`src/rtl/sha256_pkg.sv`:
```
// Shared constants and types for the SHA-256 message sequencer and its helpers.
package sha256_pkg;

    localparam int BLOCK_W = 512;
    localparam int HASH_W  = 256;
    localparam int WORD_W  = 32;

    localparam logic [WORD_W-1:0] PAD_MARKER = 32'h8000_0000;

    localparam logic [WORD_W-1:0] SHA256_IV [0:7] = '{
        32'h6a09e667, 32'hbb67ae85, 32'h3c6ef372, 32'ha54ff53a,
        32'h510e527f, 32'h9b05688c, 32'h1f83d9ab, 32'h5be0cd19
    };

    typedef enum logic [2:0] {
        S_IDLE,
        S_FILL,
        S_PAD,
        S_ZERO,
        S_LEN,
        S_ISSUE,
        S_WAIT,
        S_DONE
    } state_t;

    // H0 lands in the top word, matching the core_hin layout.
    function automatic logic [HASH_W-1:0] iv_flat();
        logic [HASH_W-1:0] v;
        v = '0;
        for (int i = 0; i < 8; i++) begin
            v[HASH_W-1-WORD_W*i -: WORD_W] = SHA256_IV[i];
        end
        return v;
    endfunction

endpackage

```
`src/rtl/sha256_last_word_mask.sv`:
```
// Final message word: keeps the first 'bytes' bytes, clears the rest and
// merges the 0x80 padding marker right after the last valid byte.
module sha256_last_word_mask
    import sha256_pkg::*;
(
    input  logic [WORD_W-1:0] data,
    input  logic [2:0]        bytes,
    output logic [WORD_W-1:0] word
);

    always_comb begin
        case (bytes)
            3'd0:    word = PAD_MARKER;
            3'd1:    word = {data[31:24], 8'h80, 16'h0000};
            3'd2:    word = {data[31:16], 8'h80, 8'h00};
            3'd3:    word = {data[31:8], 8'h80};
            default: word = data;
        endcase
    end

endmodule

```
`src/rtl/sha256_msg_sequencer.sv`:
```
// Packs a 32-bit big-endian word stream into padded 512-bit SHA-256 blocks,
// drives the compression core block by block and presents the final digest.
module sha256_msg_sequencer
    import sha256_pkg::*;
(
    input  logic               clk,
    input  logic               rst,
    input  logic [WORD_W-1:0]  s_data,
    input  logic               s_valid,
    output logic               s_ready,
    input  logic               s_last,
    input  logic [2:0]         s_bytes,
    output logic [BLOCK_W-1:0] core_block,
    output logic [HASH_W-1:0]  core_hin,
    output logic               core_start,
    input  logic               core_done,
    input  logic [HASH_W-1:0]  core_hout,
    output logic [HASH_W-1:0]  digest,
    output logic               digest_valid,
    input  logic               digest_ack
);

    state_t state, state_nx;
    state_t ret, ret_nx;
    state_t after_wr;

    logic [WORD_W-1:0] blk [16];
    logic [3:0]        wc;
    logic [63:0]       bitlen;
    logic [HASH_W-1:0] h;
    logic              is_final;

    logic [WORD_W-1:0] last_word;
    logic              accept;
    logic              wr_en;
    logic [WORD_W-1:0] wr_data;
    logic [63:0]       len_add;
    logic              set_final;
    logic              load_h;
    logic              clear_msg;

    sha256_last_word_mask u_mask (
        .data  (s_data),
        .bytes (s_bytes),
        .word  (last_word)
    );

    assign s_ready      = !rst && (state == S_IDLE || state == S_FILL);
    assign accept       = s_valid && s_ready;
    assign core_start   = (state == S_ISSUE);
    assign digest_valid = (state == S_DONE);
    assign core_hin     = h;

    always_comb begin
        for (int i = 0; i < 16; i++) begin
            core_block[BLOCK_W-1-WORD_W*i -: WORD_W] = blk[i];
        end
    end

    always_comb begin
        state_nx  = state;
        ret_nx    = ret;
        after_wr  = state;
        wr_en     = 1'b0;
        wr_data   = '0;
        len_add   = '0;
        set_final = 1'b0;
        load_h    = 1'b0;
        clear_msg = 1'b0;

        case (state)
            S_IDLE, S_FILL: begin
                if (accept) begin
                    wr_en = 1'b1;
                    if (!s_last) begin
                        wr_data  = s_data;
                        len_add  = 64'd32;
                        after_wr = S_FILL;
                    end else if (s_bytes >= 3'd4) begin
                        wr_data  = s_data;
                        len_add  = 64'd32;
                        after_wr = S_PAD;
                    end else begin
                        wr_data  = last_word;
                        len_add  = {58'd0, s_bytes, 3'd0};
                        after_wr = S_ZERO;
                    end
                end
            end
            S_PAD: begin
                wr_en    = 1'b1;
                wr_data  = PAD_MARKER;
                after_wr = S_ZERO;
            end
            S_ZERO: begin
                if (wc == 4'd14) begin
                    state_nx = S_LEN;
                end else begin
                    wr_en    = 1'b1;
                    after_wr = S_ZERO;
                end
            end
            S_LEN: begin
                wr_en     = 1'b1;
                wr_data   = (wc == 4'd14) ? bitlen[63:32] : bitlen[31:0];
                after_wr  = S_LEN;
                set_final = (wc == 4'd15);
            end
            S_ISSUE: state_nx = S_WAIT;
            S_WAIT: begin
                if (core_done) begin
                    load_h   = 1'b1;
                    state_nx = is_final ? S_DONE : ret;
                end
            end
            S_DONE: begin
                if (digest_ack) begin
                    state_nx  = S_IDLE;
                    clear_msg = 1'b1;
                end
            end
            default: state_nx = S_IDLE;
        endcase

        // Writing word 15 completes a block: park the follow-on state in ret.
        if (wr_en) begin
            if (wc == 4'd15) begin
                state_nx = S_ISSUE;
                ret_nx   = after_wr;
            end else begin
                state_nx = after_wr;
            end
        end
    end

    always_ff @(posedge clk) begin
        if (rst) begin
            state    <= S_IDLE;
            ret      <= S_FILL;
            wc       <= '0;
            bitlen   <= '0;
            h        <= iv_flat();
            is_final <= 1'b0;
            digest   <= '0;
            for (int i = 0; i < 16; i++) begin
                blk[i] <= '0;
            end
        end else begin
            state  <= state_nx;
            ret    <= ret_nx;
            bitlen <= bitlen + len_add;
            if (wr_en) begin
                blk[wc] <= wr_data;
                wc      <= wc + 4'd1;
            end
            if (set_final) begin
                is_final <= 1'b1;
            end
            if (load_h) begin
                h <= core_hout;
                if (is_final) begin
                    digest <= core_hout;
                end
            end
            if (clear_msg) begin
                h        <= iv_flat();
                bitlen   <= '0;
                is_final <= 1'b0;
            end
        end
    end

endmodule

```
`config.mk`:
```
export PLATFORM = ihp-sg13g2
export DESIGN_NAME = sha256_msg_sequencer
export DESIGN_NICKNAME = d
export VERILOG_FILES = /design/src/rtl/sha256_pkg.sv /design/src/rtl/sha256_last_word_mask.sv /design/src/rtl/sha256_msg_sequencer.sv
export SDC_FILE = /design/constraint.sdc
export NUM_CORES = 2
export LEC_CHECK = 0
export ABC_CLOCK_PERIOD_IN_PS = 4500
export BUFFER_PORTS_ARGS = -buffer_cell sg13g2_buf_4
export CAP_MARGIN = 20
export CELL_PAD_IN_SITES_DETAIL_PLACEMENT = 1
export CELL_PAD_IN_SITES_GLOBAL_PLACEMENT = 2
export CORE_MARGIN = 20
export CORE_UTILIZATION = 40
export DETAILED_ROUTE_END_ITERATION = 8
export PLACE_DENSITY_LB_ADDON = 0.2
export SYNTH_ARGS = -nofsm -noshare
export SYNTH_HDL_FRONTEND = slang
export SYNTH_SLANG_ARGS = --single-unit
```
`constraint.sdc`:
```
create_clock -name clk -period 4.5 [get_ports clk]
set_input_delay 0.675 -clock clk [delete_from_list [all_inputs] [get_ports clk]]
set_output_delay 0.675 -clock clk [all_outputs]
set_load 0.05 [all_outputs]
```
`ihp-sg13g2_excerpts/config.mk`:
```
# Some lines of ihp-sg13g2/config.mk
# The design's config.mk overrides what is set with ?=.
export DONT_USE_CELLS += \
sg13g2_lgcp_1 \
sg13g2_sighold \
sg13g2_slgcp_1 \
sg13g2_dfrbp_2
export IO_PLACER_V ?= Metal2
export IO_PLACER_H ?= Metal3
export CORE_MARGIN ?= 17.5
export PLACE_DENSITY ?= 0.65
export MIN_ROUTING_LAYER    ?= Metal2
export MAX_ROUTING_LAYER    ?= Metal5
```
`ihp-sg13g2_excerpts/tech.lef`:
```
# Some lines of ihp-sg13g2/lef/sg13g2_tech.lef
LAYER Metal1
  TYPE ROUTING ;
  DIRECTION HORIZONTAL ;
  PITCH 0.42 ;
  WIDTH 0.16 ;
END Metal1
LAYER Metal2
  TYPE ROUTING ;
  DIRECTION VERTICAL ;
  PITCH 0.48 ;
  WIDTH 0.20 ;
END Metal2
LAYER Metal3
  TYPE ROUTING ;
  DIRECTION HORIZONTAL ;
  PITCH 0.42 ;
  WIDTH 0.20 ;
END Metal3
LAYER Metal4
  TYPE ROUTING ;
  DIRECTION VERTICAL ;
  PITCH 0.48 ;
  WIDTH 0.20 ;
END Metal4
LAYER Metal5
  TYPE ROUTING ;
  DIRECTION HORIZONTAL ;
  PITCH 0.42 ;
  WIDTH 0.20 ;
END Metal5
# Some lines of ihp-sg13g2/lef/sg13g2_stdcell.lef
SITE CoreSite
  CLASS CORE ;
  SIZE 0.48 BY 3.78 ;
END CoreSite
```
`ihp-sg13g2_excerpts/setRC.tcl`:
```
# Some lines of ihp-sg13g2/setRC.tcl
# kohm/um and pF/um, for estimates until the routed wires are extracted.
set_layer_rc -layer Metal2 -resistance 2.53519E-03 -capacitance 1.69121E-04
set_layer_rc -layer Metal3 -resistance 1.54329E-03 -capacitance 1.82832E-04
set_layer_rc -layer Metal4 -resistance 6.31424E-04 -capacitance 1.66454E-04
set_layer_rc -layer Metal5 -resistance 6.84051E-04 -capacitance 8.57431E-05
set_wire_rc -signal -resistance 2.07259E-03 -capacitance 1.73072E-04
set_wire_rc -clock -resistance 2.48603E-03 -capacitance 1.44812E-04
```
`ihp-sg13g2_excerpts/cells.lib`:
```
/* Excerpt of the cell library that the flow read, with its values unchanged. It holds, for a
   selection of cell families, the type with the most total area after synthesis. It also covers
   part of the worst setup path after layout. Delay tables are given for some arcs of that path, cut
   to the rows and columns near its slews and loads. Where several tables fit an arc's edges, the
   slowest sets its delay; tables that set no delay on this path are left out. Further tables are
   examples, with their first few index points only. Other cells, attributes and tables are omitted.
   */
/* ihp-sg13g2/lib/sg13g2_stdcell_typ_1p20V_25C.lib */
library (sg13g2_stdcell_typ_1p20V_25C) {
  delay_model : table_lookup;
  capacitive_load_unit (1,pf);
  leakage_power_unit : "1pW";
  time_unit : "1ns";
  voltage_unit : "1V";
  nom_temperature : 25;
  nom_voltage : 1.2;
  operating_conditions (sg13g2_stdcell_typ_1p20V_25C) {
    process : 1;
    temperature : 25;
    voltage : 1.2;
  }
  lu_table_template (TIMING_DELAY_7x7ds1) {
    variable_1 : input_net_transition;
    variable_2 : total_output_net_capacitance;
  }
  power_lut_template (passive_POWER_7x1ds1) {
    variable_1 : input_transition_time;
  }
  cell (sg13g2_and3_2) {
    area : 12.7008;
    pin (X) {
      direction : "output";
      function : "(A*B*C)";
      max_capacitance : 0.6;
      timing () {
        related_pin : "C";
        timing_sense : positive_unate;
        timing_type : combinational;
        cell_fall (TIMING_DELAY_7x7ds1) {
          index_1 ("0.3294, 0.6408");
          index_2 ("0.001, 0.0468");
          values ( \
            "0.198512, 0.272088", \
            "0.263073, 0.345346" \
          );
        }
      }
    }
    pin (A) {
      direction : "input";
      capacitance : 0.00255446;
      rise_capacitance : 0.00255073;
      fall_capacitance : 0.00255819;
    }
    pin (B) {
      direction : "input";
      capacitance : 0.00252396;
      rise_capacitance : 0.00257083;
      fall_capacitance : 0.00247709;
    }
    pin (C) {
      direction : "input";
      capacitance : 0.00252784;
      rise_capacitance : 0.00258596;
      fall_capacitance : 0.00246972;
    }
  }
  cell (sg13g2_buf_1) {
    area : 7.2576;
    pin (X) {
      direction : "output";
      function : "A";
      max_capacitance : 0.3;
      timing () {
        related_pin : "A";
        timing_sense : positive_unate;
        timing_type : combinational;
        cell_rise (TIMING_DELAY_7x7ds1) {
          index_1 ("0.0186, 0.0966, 0.174, 0.3294");
          index_2 ("0.0234, 0.039, 0.0648");
          values ( \
            "0.115315, 0.158891, 0.230819", \
            "0.149228, 0.192875, 0.26469", \
            "0.170779, 0.214343, 0.286279", \
            "0.202704, 0.246186, 0.317797" \
          );
        }
        cell_fall (TIMING_DELAY_7x7ds1) {
          index_1 ("0.0186, 0.0966, 0.174");
          index_2 ("0.0234, 0.039, 0.0648, 0.108");
          values ( \
            "0.107891, 0.142774, 0.200168, 0.296146", \
            "0.142136, 0.177085, 0.234525, 0.330515", \
            "0.163464, 0.198522, 0.256115, 0.352066" \
          );
        }
      }
    }
    pin (A) {
      direction : "input";
      capacitance : 0.00226339;
      rise_capacitance : 0.00229273;
      fall_capacitance : 0.00223405;
    }
  }
  cell (sg13g2_dfrbpq_1) {
    area : 48.9888;
    cell_leakage_power : 510.516;
    pin (Q) {
      direction : "output";
      function : "IQ";
      max_capacitance : 0.3;
      timing () {
        related_pin : "CLK";
        timing_sense : non_unate;
        timing_type : rising_edge;
        cell_rise (TIMING_DELAY_7x7ds1) {
          index_1 ("0.0186, 0.0966");
          index_2 ("0.001, 0.0234");
          values ( \
            "0.156312, 0.221556", \
            "0.193883, 0.259702" \
          );
        }
      }
    }
    pin (CLK) {
      direction : "input";
      capacitance : 0.00276968;
      rise_capacitance : 0.00296935;
      fall_capacitance : 0.00253673;
      internal_power () {
        rise_power (passive_POWER_7x1ds1) {
          index_1 ("0.0186, 0.0966");
          values ( \
            "0.0110468, 0.0106605" \
          );
        }
      }
    }
    pin (D) {
      direction : "input";
      capacitance : 0.00141962;
      rise_capacitance : 0.00140953;
      fall_capacitance : 0.00142972;
    }
    pin (RESET_B) {
      direction : "input";
      capacitance : 0.00508666;
      rise_capacitance : 0.00509659;
      fall_capacitance : 0.00507838;
    }
    ff (IQ,IQN) {
      clear : "RESET_B'";
      clocked_on : "CLK";
      next_state : "D";
    }
  }
  cell (sg13g2_mux2_1) {
    area : 18.144;
    cell_leakage_power : 246.339;
    pin (X) {
      direction : "output";
      function : "(!S*A0)+(S*A1)";
      max_capacitance : 0.3;
      timing () {
        related_pin : "S";
        timing_sense : negative_unate;
        timing_type : combinational;
        when : "(A0 * !A1)";
        cell_fall (TIMING_DELAY_7x7ds1) {
          index_1 ("0.174, 0.3294");
          index_2 ("0.001, 0.0234");
          values ( \
            "0.193266, 0.259153", \
            "0.223782, 0.289763" \
          );
        }
      }
    }
    pin (A0) {
      direction : "input";
      capacitance : 0.00278055;
      rise_capacitance : 0.00282301;
      fall_capacitance : 0.00273808;
    }
    pin (A1) {
      direction : "input";
      capacitance : 0.00288461;
      rise_capacitance : 0.0029269;
      fall_capacitance : 0.00284232;
    }
    pin (S) {
      direction : "input";
      capacitance : 0.00505031;
      rise_capacitance : 0.00509659;
      fall_capacitance : 0.00500403;
    }
  }
  cell (sg13g2_nand2_1) {
    area : 7.2576;
    cell_leakage_power : 81.2456;
    pin (Y) {
      direction : "output";
      function : "!(A*B)";
      max_capacitance : 0.3;
    }
    pin (A) {
      direction : "input";
      capacitance : 0.00288593;
      rise_capacitance : 0.00292764;
      fall_capacitance : 0.00284422;
    }
    pin (B) {
      direction : "input";
      capacitance : 0.00297812;
      rise_capacitance : 0.00309603;
      fall_capacitance : 0.0028602;
    }
  }
  cell (sg13g2_nand3_1) {
    area : 9.072;
    pin (Y) {
      direction : "output";
      function : "!(A*B*C)";
      max_capacitance : 0.3;
      timing () {
        related_pin : "A";
        timing_sense : negative_unate;
        timing_type : combinational;
        cell_rise (TIMING_DELAY_7x7ds1) {
          index_1 ("0.0966, 0.174");
          index_2 ("0.039, 0.0648");
          values ( \
            "0.176997, 0.248766", \
            "0.216295, 0.290763" \
          );
        }
      }
    }
    pin (A) {
      direction : "input";
      capacitance : 0.00287977;
      rise_capacitance : 0.00291574;
      fall_capacitance : 0.0028438;
    }
    pin (B) {
      direction : "input";
      capacitance : 0.00300949;
      rise_capacitance : 0.00311491;
      fall_capacitance : 0.00290407;
    }
    pin (C) {
      direction : "input";
      capacitance : 0.00297917;
      rise_capacitance : 0.00310025;
      fall_capacitance : 0.00285809;
    }
  }
  cell (sg13g2_nand4_1) {
    area : 10.8864;
    pin (Y) {
      direction : "output";
      function : "!(A*B*C*D)";
      max_capacitance : 0.3;
      timing () {
        related_pin : "B";
        timing_sense : negative_unate;
        timing_type : combinational;
        cell_fall (TIMING_DELAY_7x7ds1) {
          index_1 ("0.174, 0.3294");
          index_2 ("0.001, 0.0234, 0.039");
          values ( \
            "0.115536, 0.311595, 0.435433", \
            "0.142168, 0.366828, 0.495835" \
          );
        }
      }
    }
    pin (A) {
      direction : "input";
      capacitance : 0.00287103;
      rise_capacitance : 0.00290247;
      fall_capacitance : 0.00283958;
    }
    pin (B) {
      direction : "input";
      capacitance : 0.00301034;
      rise_capacitance : 0.00310698;
      fall_capacitance : 0.00291369;
    }
    pin (C) {
      direction : "input";
      capacitance : 0.00302907;
      rise_capacitance : 0.00313842;
      fall_capacitance : 0.00291972;
    }
    pin (D) {
      direction : "input";
      capacitance : 0.00299934;
      rise_capacitance : 0.00312127;
      fall_capacitance : 0.00287742;
    }
  }
  cell (sg13g2_nor2b_1) {
    area : 9.072;
    cell_leakage_power : 130.258;
    pin (Y) {
      direction : "output";
      function : "!(A+!B_N)";
      max_capacitance : 0.3;
    }
    pin (A) {
      direction : "input";
      capacitance : 0.00292348;
      rise_capacitance : 0.00299738;
      fall_capacitance : 0.00284958;
    }
    pin (B_N) {
      direction : "input";
      capacitance : 0.00226593;
      rise_capacitance : 0.00229613;
      fall_capacitance : 0.00223574;
    }
  }
}
```
* The excerpt's cells in the synthesized netlist *
instances and area
  cell type         number  total area (um2)
  dfrbpq_1          1096    53691.7
  mux2_1            450     8164.8
  nand2_1           1043    7569.7
  nor2b_1           456     4136.8
  nand3_1           207     1877.9
  buf_1             143     1037.8
  nand4_1           50      544.3
  and3_2            1       12.7
  other types (30)  1309    15567.5
  total             4755    92603.3

* Slew, load and delay along the final worst setup path *
Extracted parasitics: loads include the wires, and delays are computed at the effective capacitance, not at the whole load.

start of the path
  path kind = register to register
  launch clock arrival = 0.4098 ns

arcs
  cell type  arc       edge in and out  wire delay to the input (ns)  input slew (ns)  output load (pF)  cell delay (ns)  output arrival (ns)
  dfrbpq_1   CLK to Q  rise to rise     0.0000                        0.0235           0.0118            0.1900           0.5997
  buf_1      A to X    rise to rise     0.0001                        0.0568           0.0367            0.1687           0.7685
  buf_1      A to X    rise to rise     0.0006                        0.1548           0.0448            0.2249           0.9940
  nand4_1    B to Y    rise to fall     0.0004                        0.1878           0.0309            0.3763           1.3706
  and3_2     C to X    fall to fall     0.0004                        0.3686           0.0423            0.2730           1.6440
  buf_1      A to X    fall to fall     0.0013                        0.0900           0.0404            0.1765           1.8218
  nand3_1    A to Y    fall to rise     0.0002                        0.1303           0.0439            0.2073           2.0293
  buf_1      A to X    rise to rise     0.0013                        0.1994           0.0436            0.2322           2.2628
  buf_1      A to X    rise to rise     0.0006                        0.1832           0.0402            0.2192           2.4826
  buf_1      A to X    rise to rise     0.0008                        0.1695           0.0582            0.2661           2.7495
  mux2_1     S to X    rise to fall     0.0010                        0.2413           0.0037            0.2143           2.9648

at the end point
  arrival time = 2.9648 ns
  data required time = 4.7932 ns
  slack = 1.8284 ns

==> key figures <==
Outcome
  – Result of the run: finished with violations
  – Violated checks: max-fanout violations

Setup path
  – Data arrival time at the worst-slack endpoint: 2.96 ns
  – Biggest fanout along the worst timing path: 8
  – Launching instance or port of the critical path: state[1]$_SDFFE_PP0P_
  – Largest delay share family, worst path: buffers and inverters
  – Crit path launch type: flip-flop
  – Cell type with the highest occurrence count on the critical path: sg13g2_buf_1
  – Capturing element of the worst setup path: blk[0][13]$_SDFFCE_PN0P_
  – R2R Path End: blk[0][13]$_SDFFCE_PN0P_
  – Required time of the critical path: 4.79 ns
  – Largest stage delay, worst path: between 0.3 and 0.4 ns
  – Crit path depth: 10
  – Kind of end point of the critical path: flip-flop
  – CP max stage cell: sg13g2_nand4_1
  – Crit path buf inv count: 6
  – Reg-to-Reg Start: state[1]$_SDFFE_PP0P_
  – CP cell instances: buf_1 > buf_1 > nand4_1 > and3_2 > buf_1 > nand3_1 > buf_1 > buf_1 > buf_1 > mux2_1
  – Worst Path Class, Setup: reg2reg
  – Register-to-Register Setup Slack: roughly 1.8 ns
  – Reg2reg path depth: 10

Layout
  – Final-stage net count: 7686
  – Fraction of final layout cells sized beyond drive strength 1: 21.0%
  – Filler cell count: 14600
  – Total inserted antenna cells: 0
  – Syn-to-layout area delta: 35.0%
  – Most common cell after layout, fill and taps aside: sg13g2_buf_4
  – Commonest cells after routing, fill and taps aside: 1324 x sg13g2_buf_4, 1096 x sg13g2_dfrbpq_1, 1096 x sg13g2_tiehi, 1043 x sg13g2_nand2_1, 519 x sg13g2_buf_1
  – Final design instance area without fill: 0.125 mm²

Route
  – Top layer used by detailed routing: Metal5
  – Total length of routed wires: 303000 µm
  – Metal2 Routed Length: 142000 µm
  – Initial DRC Count: 2110
  – Detail-routed net length per standard cell: 41.0 µm
  – Final antenna-violating net count: 0
  – Drt first pass iters: 5
  – DRC violations left: 0
  – Total via count after detailed routing: 40400
  – Drt via density: about 5.5
  – Metal3 layer wire length in the routed design: 157000 µm
  – Detail Route Metal4 WL: 4530 µm

Place
  – Detailed placement HPWL: ~250000 µm
  – RePlAce Congestion: 0.665
  – Area of placed instances: 0.116 mm²
  – Buffers added on ports: 1323
  – Pre-CTS WS: 1.66 ns

Timing
  – Least setup slack across all paths after layout: 1.83 ns
  – Maximum clock rate: 0.374 GHz
  – Final setup violating endpoints: 0
  – TNS Setup: 0 ns
  – Final period utilization: 59.4%
  – Pins over their fanout limit: 1
  – RSZ-0062 raised after global routing: false
  – Max-slew headroom at the worst pin: between 60% and 70%
  – Final critical path time including I/O delays and setup: about 2.7 ns
  – Clock Skew: 0.0207 ns
  – Tightest Pin Transition: 0.774 ns
  – Max Slew Vio Count: 0
  – Final Hold Violating Endpoints: 0

Yosys
  – Top cells by area in the synthesized netlist: sg13g2_dfrbpq_1 58%, sg13g2_mux2_1 8.8%, sg13g2_nand2_1 8.2%
  – Area share of the largest cell type after synthesis: 58.0%
  – Synth unique cells: 38
  – Yosys Warn Count: 1
  – Count of mapped cells out of synthesis: 4755
  – Synthesis-stage register bit count: 1096
  – Dominant cell type by area after synthesis: sg13g2_dfrbpq_1
  – Mean instance size in the synthesized netlist: 19.5 µm²
  – Cell area after technology mapping: approximately 0.093 mm²
  – Share of synthesized area occupied by flip-flops and latches: between 50% and 60%

Clock tree
  – CTS clk-pin slew, worst paths: 0.02 ns
  – TritonCTS buffer count: about 190
  – Count of cells resized by post-cts repair: 0
  – Number of buffers inserted to repair setup after CTS: 0
  – Worst-skew pair later-pin latency: ~0.43 ns
  – Clock Sinks: 1096
  – CTS tree: done
  – Root cell of the clock tree: sg13g2_buf_16
  – Hold buffers post-CTS: 0
  – Number of buffers on the longest clock path: 4
  – Number of H-tree levels: 5

Global route
  – Remaining Overflow, GRT: 0
  – Vias in the first global route: 44200
  – Largest net degree at the start of global routing: 17
  – Initial antenna violation count: 0
  – Global-route wire length before repair: 416000 µm
  – Global-route total usage across every layer: about 14%

Floorplan
  – Initial Utilization: roughly two fifths
  – Taps Inserted: 0
  – Die boundary width: 521 µm
  – Vertical die dimension: between 500 and 600 µm
  – Die area: 0.272 mm²
  – Io pins: about 1300
  – Placeable core area: between 0.2 and 0.25 mm²
  – Number of placement rows: 126

Power
  – Clock network fraction of total power: 38.6%
  – Final Power: ~25000 µW
  – Power Dens Cells: 197 mW/mm²
  – Peak ir drop on the vdd network: 4.38 mV
  – Sw frac: 18.1%
  – Portion of total power attributed to sequential cells: 54.2%
  – Portion of total power attributed to combinational logic: under 10%
  – Leakage power total: 6.77 µW
  – Psw: 4470 µW
  – Internal power contribution: 20200 µW

Flow run
  – Number of violations of the max-capacitance limit: 0

Worst hold path
  – Type of the worst min-delay path: reg2reg
-- per-stage QoR --
step | utilization (%) | hold WS [ns] | instances
floorplan | - | 0.265 | 5850
global placement | 50.7 | 0.283 | 7201
detailed placement | 50.7 | 0.293 | 7201
CTS | 54.6 | 0.271 | 7396
global route | 54.6 | 0.292 | 7396
finish | 54.6 | 0.297 | 7396
-- state kept, by name, indices dropped and copies added, names as in the netlist --
| signal | flops |
|---|---|
| bitlen | 61 |
| blk | 512 |
| core_hin | 256 |
| digest | 256 |
| is_final | 1 |
| ret | 3 |
| state | 3 |
| wc | 4 |
-- worst min-delay path, stage by stage (launching register included) --
cell and delay [ns]:
sg13g2_dfrbpq_1 0.17, sg13g2_nand2_1 0.04, sg13g2_a21oi_1 0.05
-- kinds of logic (layout without fill, tap and decap cells) --
| logic type | after synthesis | after routing | synth area share (%) |
|---|---|---|---|
| AOI/OAI and AO/OA | 578 | 578 | 5.93 |
| buffers and inverters | 533 | 2079 | 8.24 |
| and+or+nand+nor | 2070 | 2070 | 18.6 |
| DFF | 1096 | 1096 | 58.0 |
| xor gates and xnor gates | 27 | 27 | 0.423 |
| other | 1 | 1096 | 0.00784 |
| muxes | 450 | 450 | 8.82 |
-- routing by layer --
metal   up-vias  GRT usage [%]
Metal1    20700              -
Metal2    19100           30.1
Metal3      515           26.0
Metal4        6          0.199
Metal5        -              0
-- final cells by class --
class / instances / area, µm² / area share (%)
flip-flops and latches: 1096 / 53700 / 43.0
multi-input cells: 3125 / 31300 / 25.0
repair buffers: 1848 / 23000 / 18.4
clock buffers: 195 / 8850 / 7.08
tie cells: 1096 / 7950 / 6.36
inverters: 36 / 198 / 0.158
-- cell usage after synthesis, drive strengths merged --
master / n
dfrbpq: 1096
nand2: 1045
buf: 497
nor2b: 457
a21oi: 453
mux2: 450
nand3: 207
nor3: 88
o21ai: 86
nor2: 75
nand4: 50
and3: 43
or3: 38
inv: 36
a21o: 35
or2: 30
and2: 22
xor2: 19
xnor2: 8
and4: 5
nand2b: 5
nor4: 3
a221oi: 2
a22oi: 2
nand3b: 2
tiehi: 1
-- power by group through the flow --
| stage | Clock, µW | Sequential [µW] | Combinational [µW] |
|---|---|---|---|
| after floorplan | 0 | 13700 | 983 |
| after global placement | 0 | 13500 | 1730 |
| after detailed placement | 0 | 13500 | 1740 |
| after CTS | 9510 | 13400 | 1750 |
| after global routing | 9890 | 13400 | 1900 |
| final | 9510 | 13400 | 1770 |
-- worst min-delay path by stage --
stage                                     from                         end  cells past startpoint  slack (ns)
floorplan                  ret[0]$_SDFFE_PP1P_         ret[0]$_SDFFE_PP1P_                      2        0.26
CTS                              core_hout[36]   core_hin[36]$_SDFFE_PP0P_                      3        0.27
global placement           ret[1]$_SDFFE_PP0P_         ret[1]$_SDFFE_PP0P_                      2        0.28
global route                     core_hout[16]     digest[16]$_SDFFE_PP0P_                      3        0.29
detailed placement  core_hin[137]$_SDFFE_PP0P_  core_hin[137]$_SDFFE_PP0P_                      2        0.29
finish                 digest[44]$_SDFFE_PP0P_     digest[44]$_SDFFE_PP0P_                      2        0.30
Note: power is estimated with default switching activity, not from simulation.
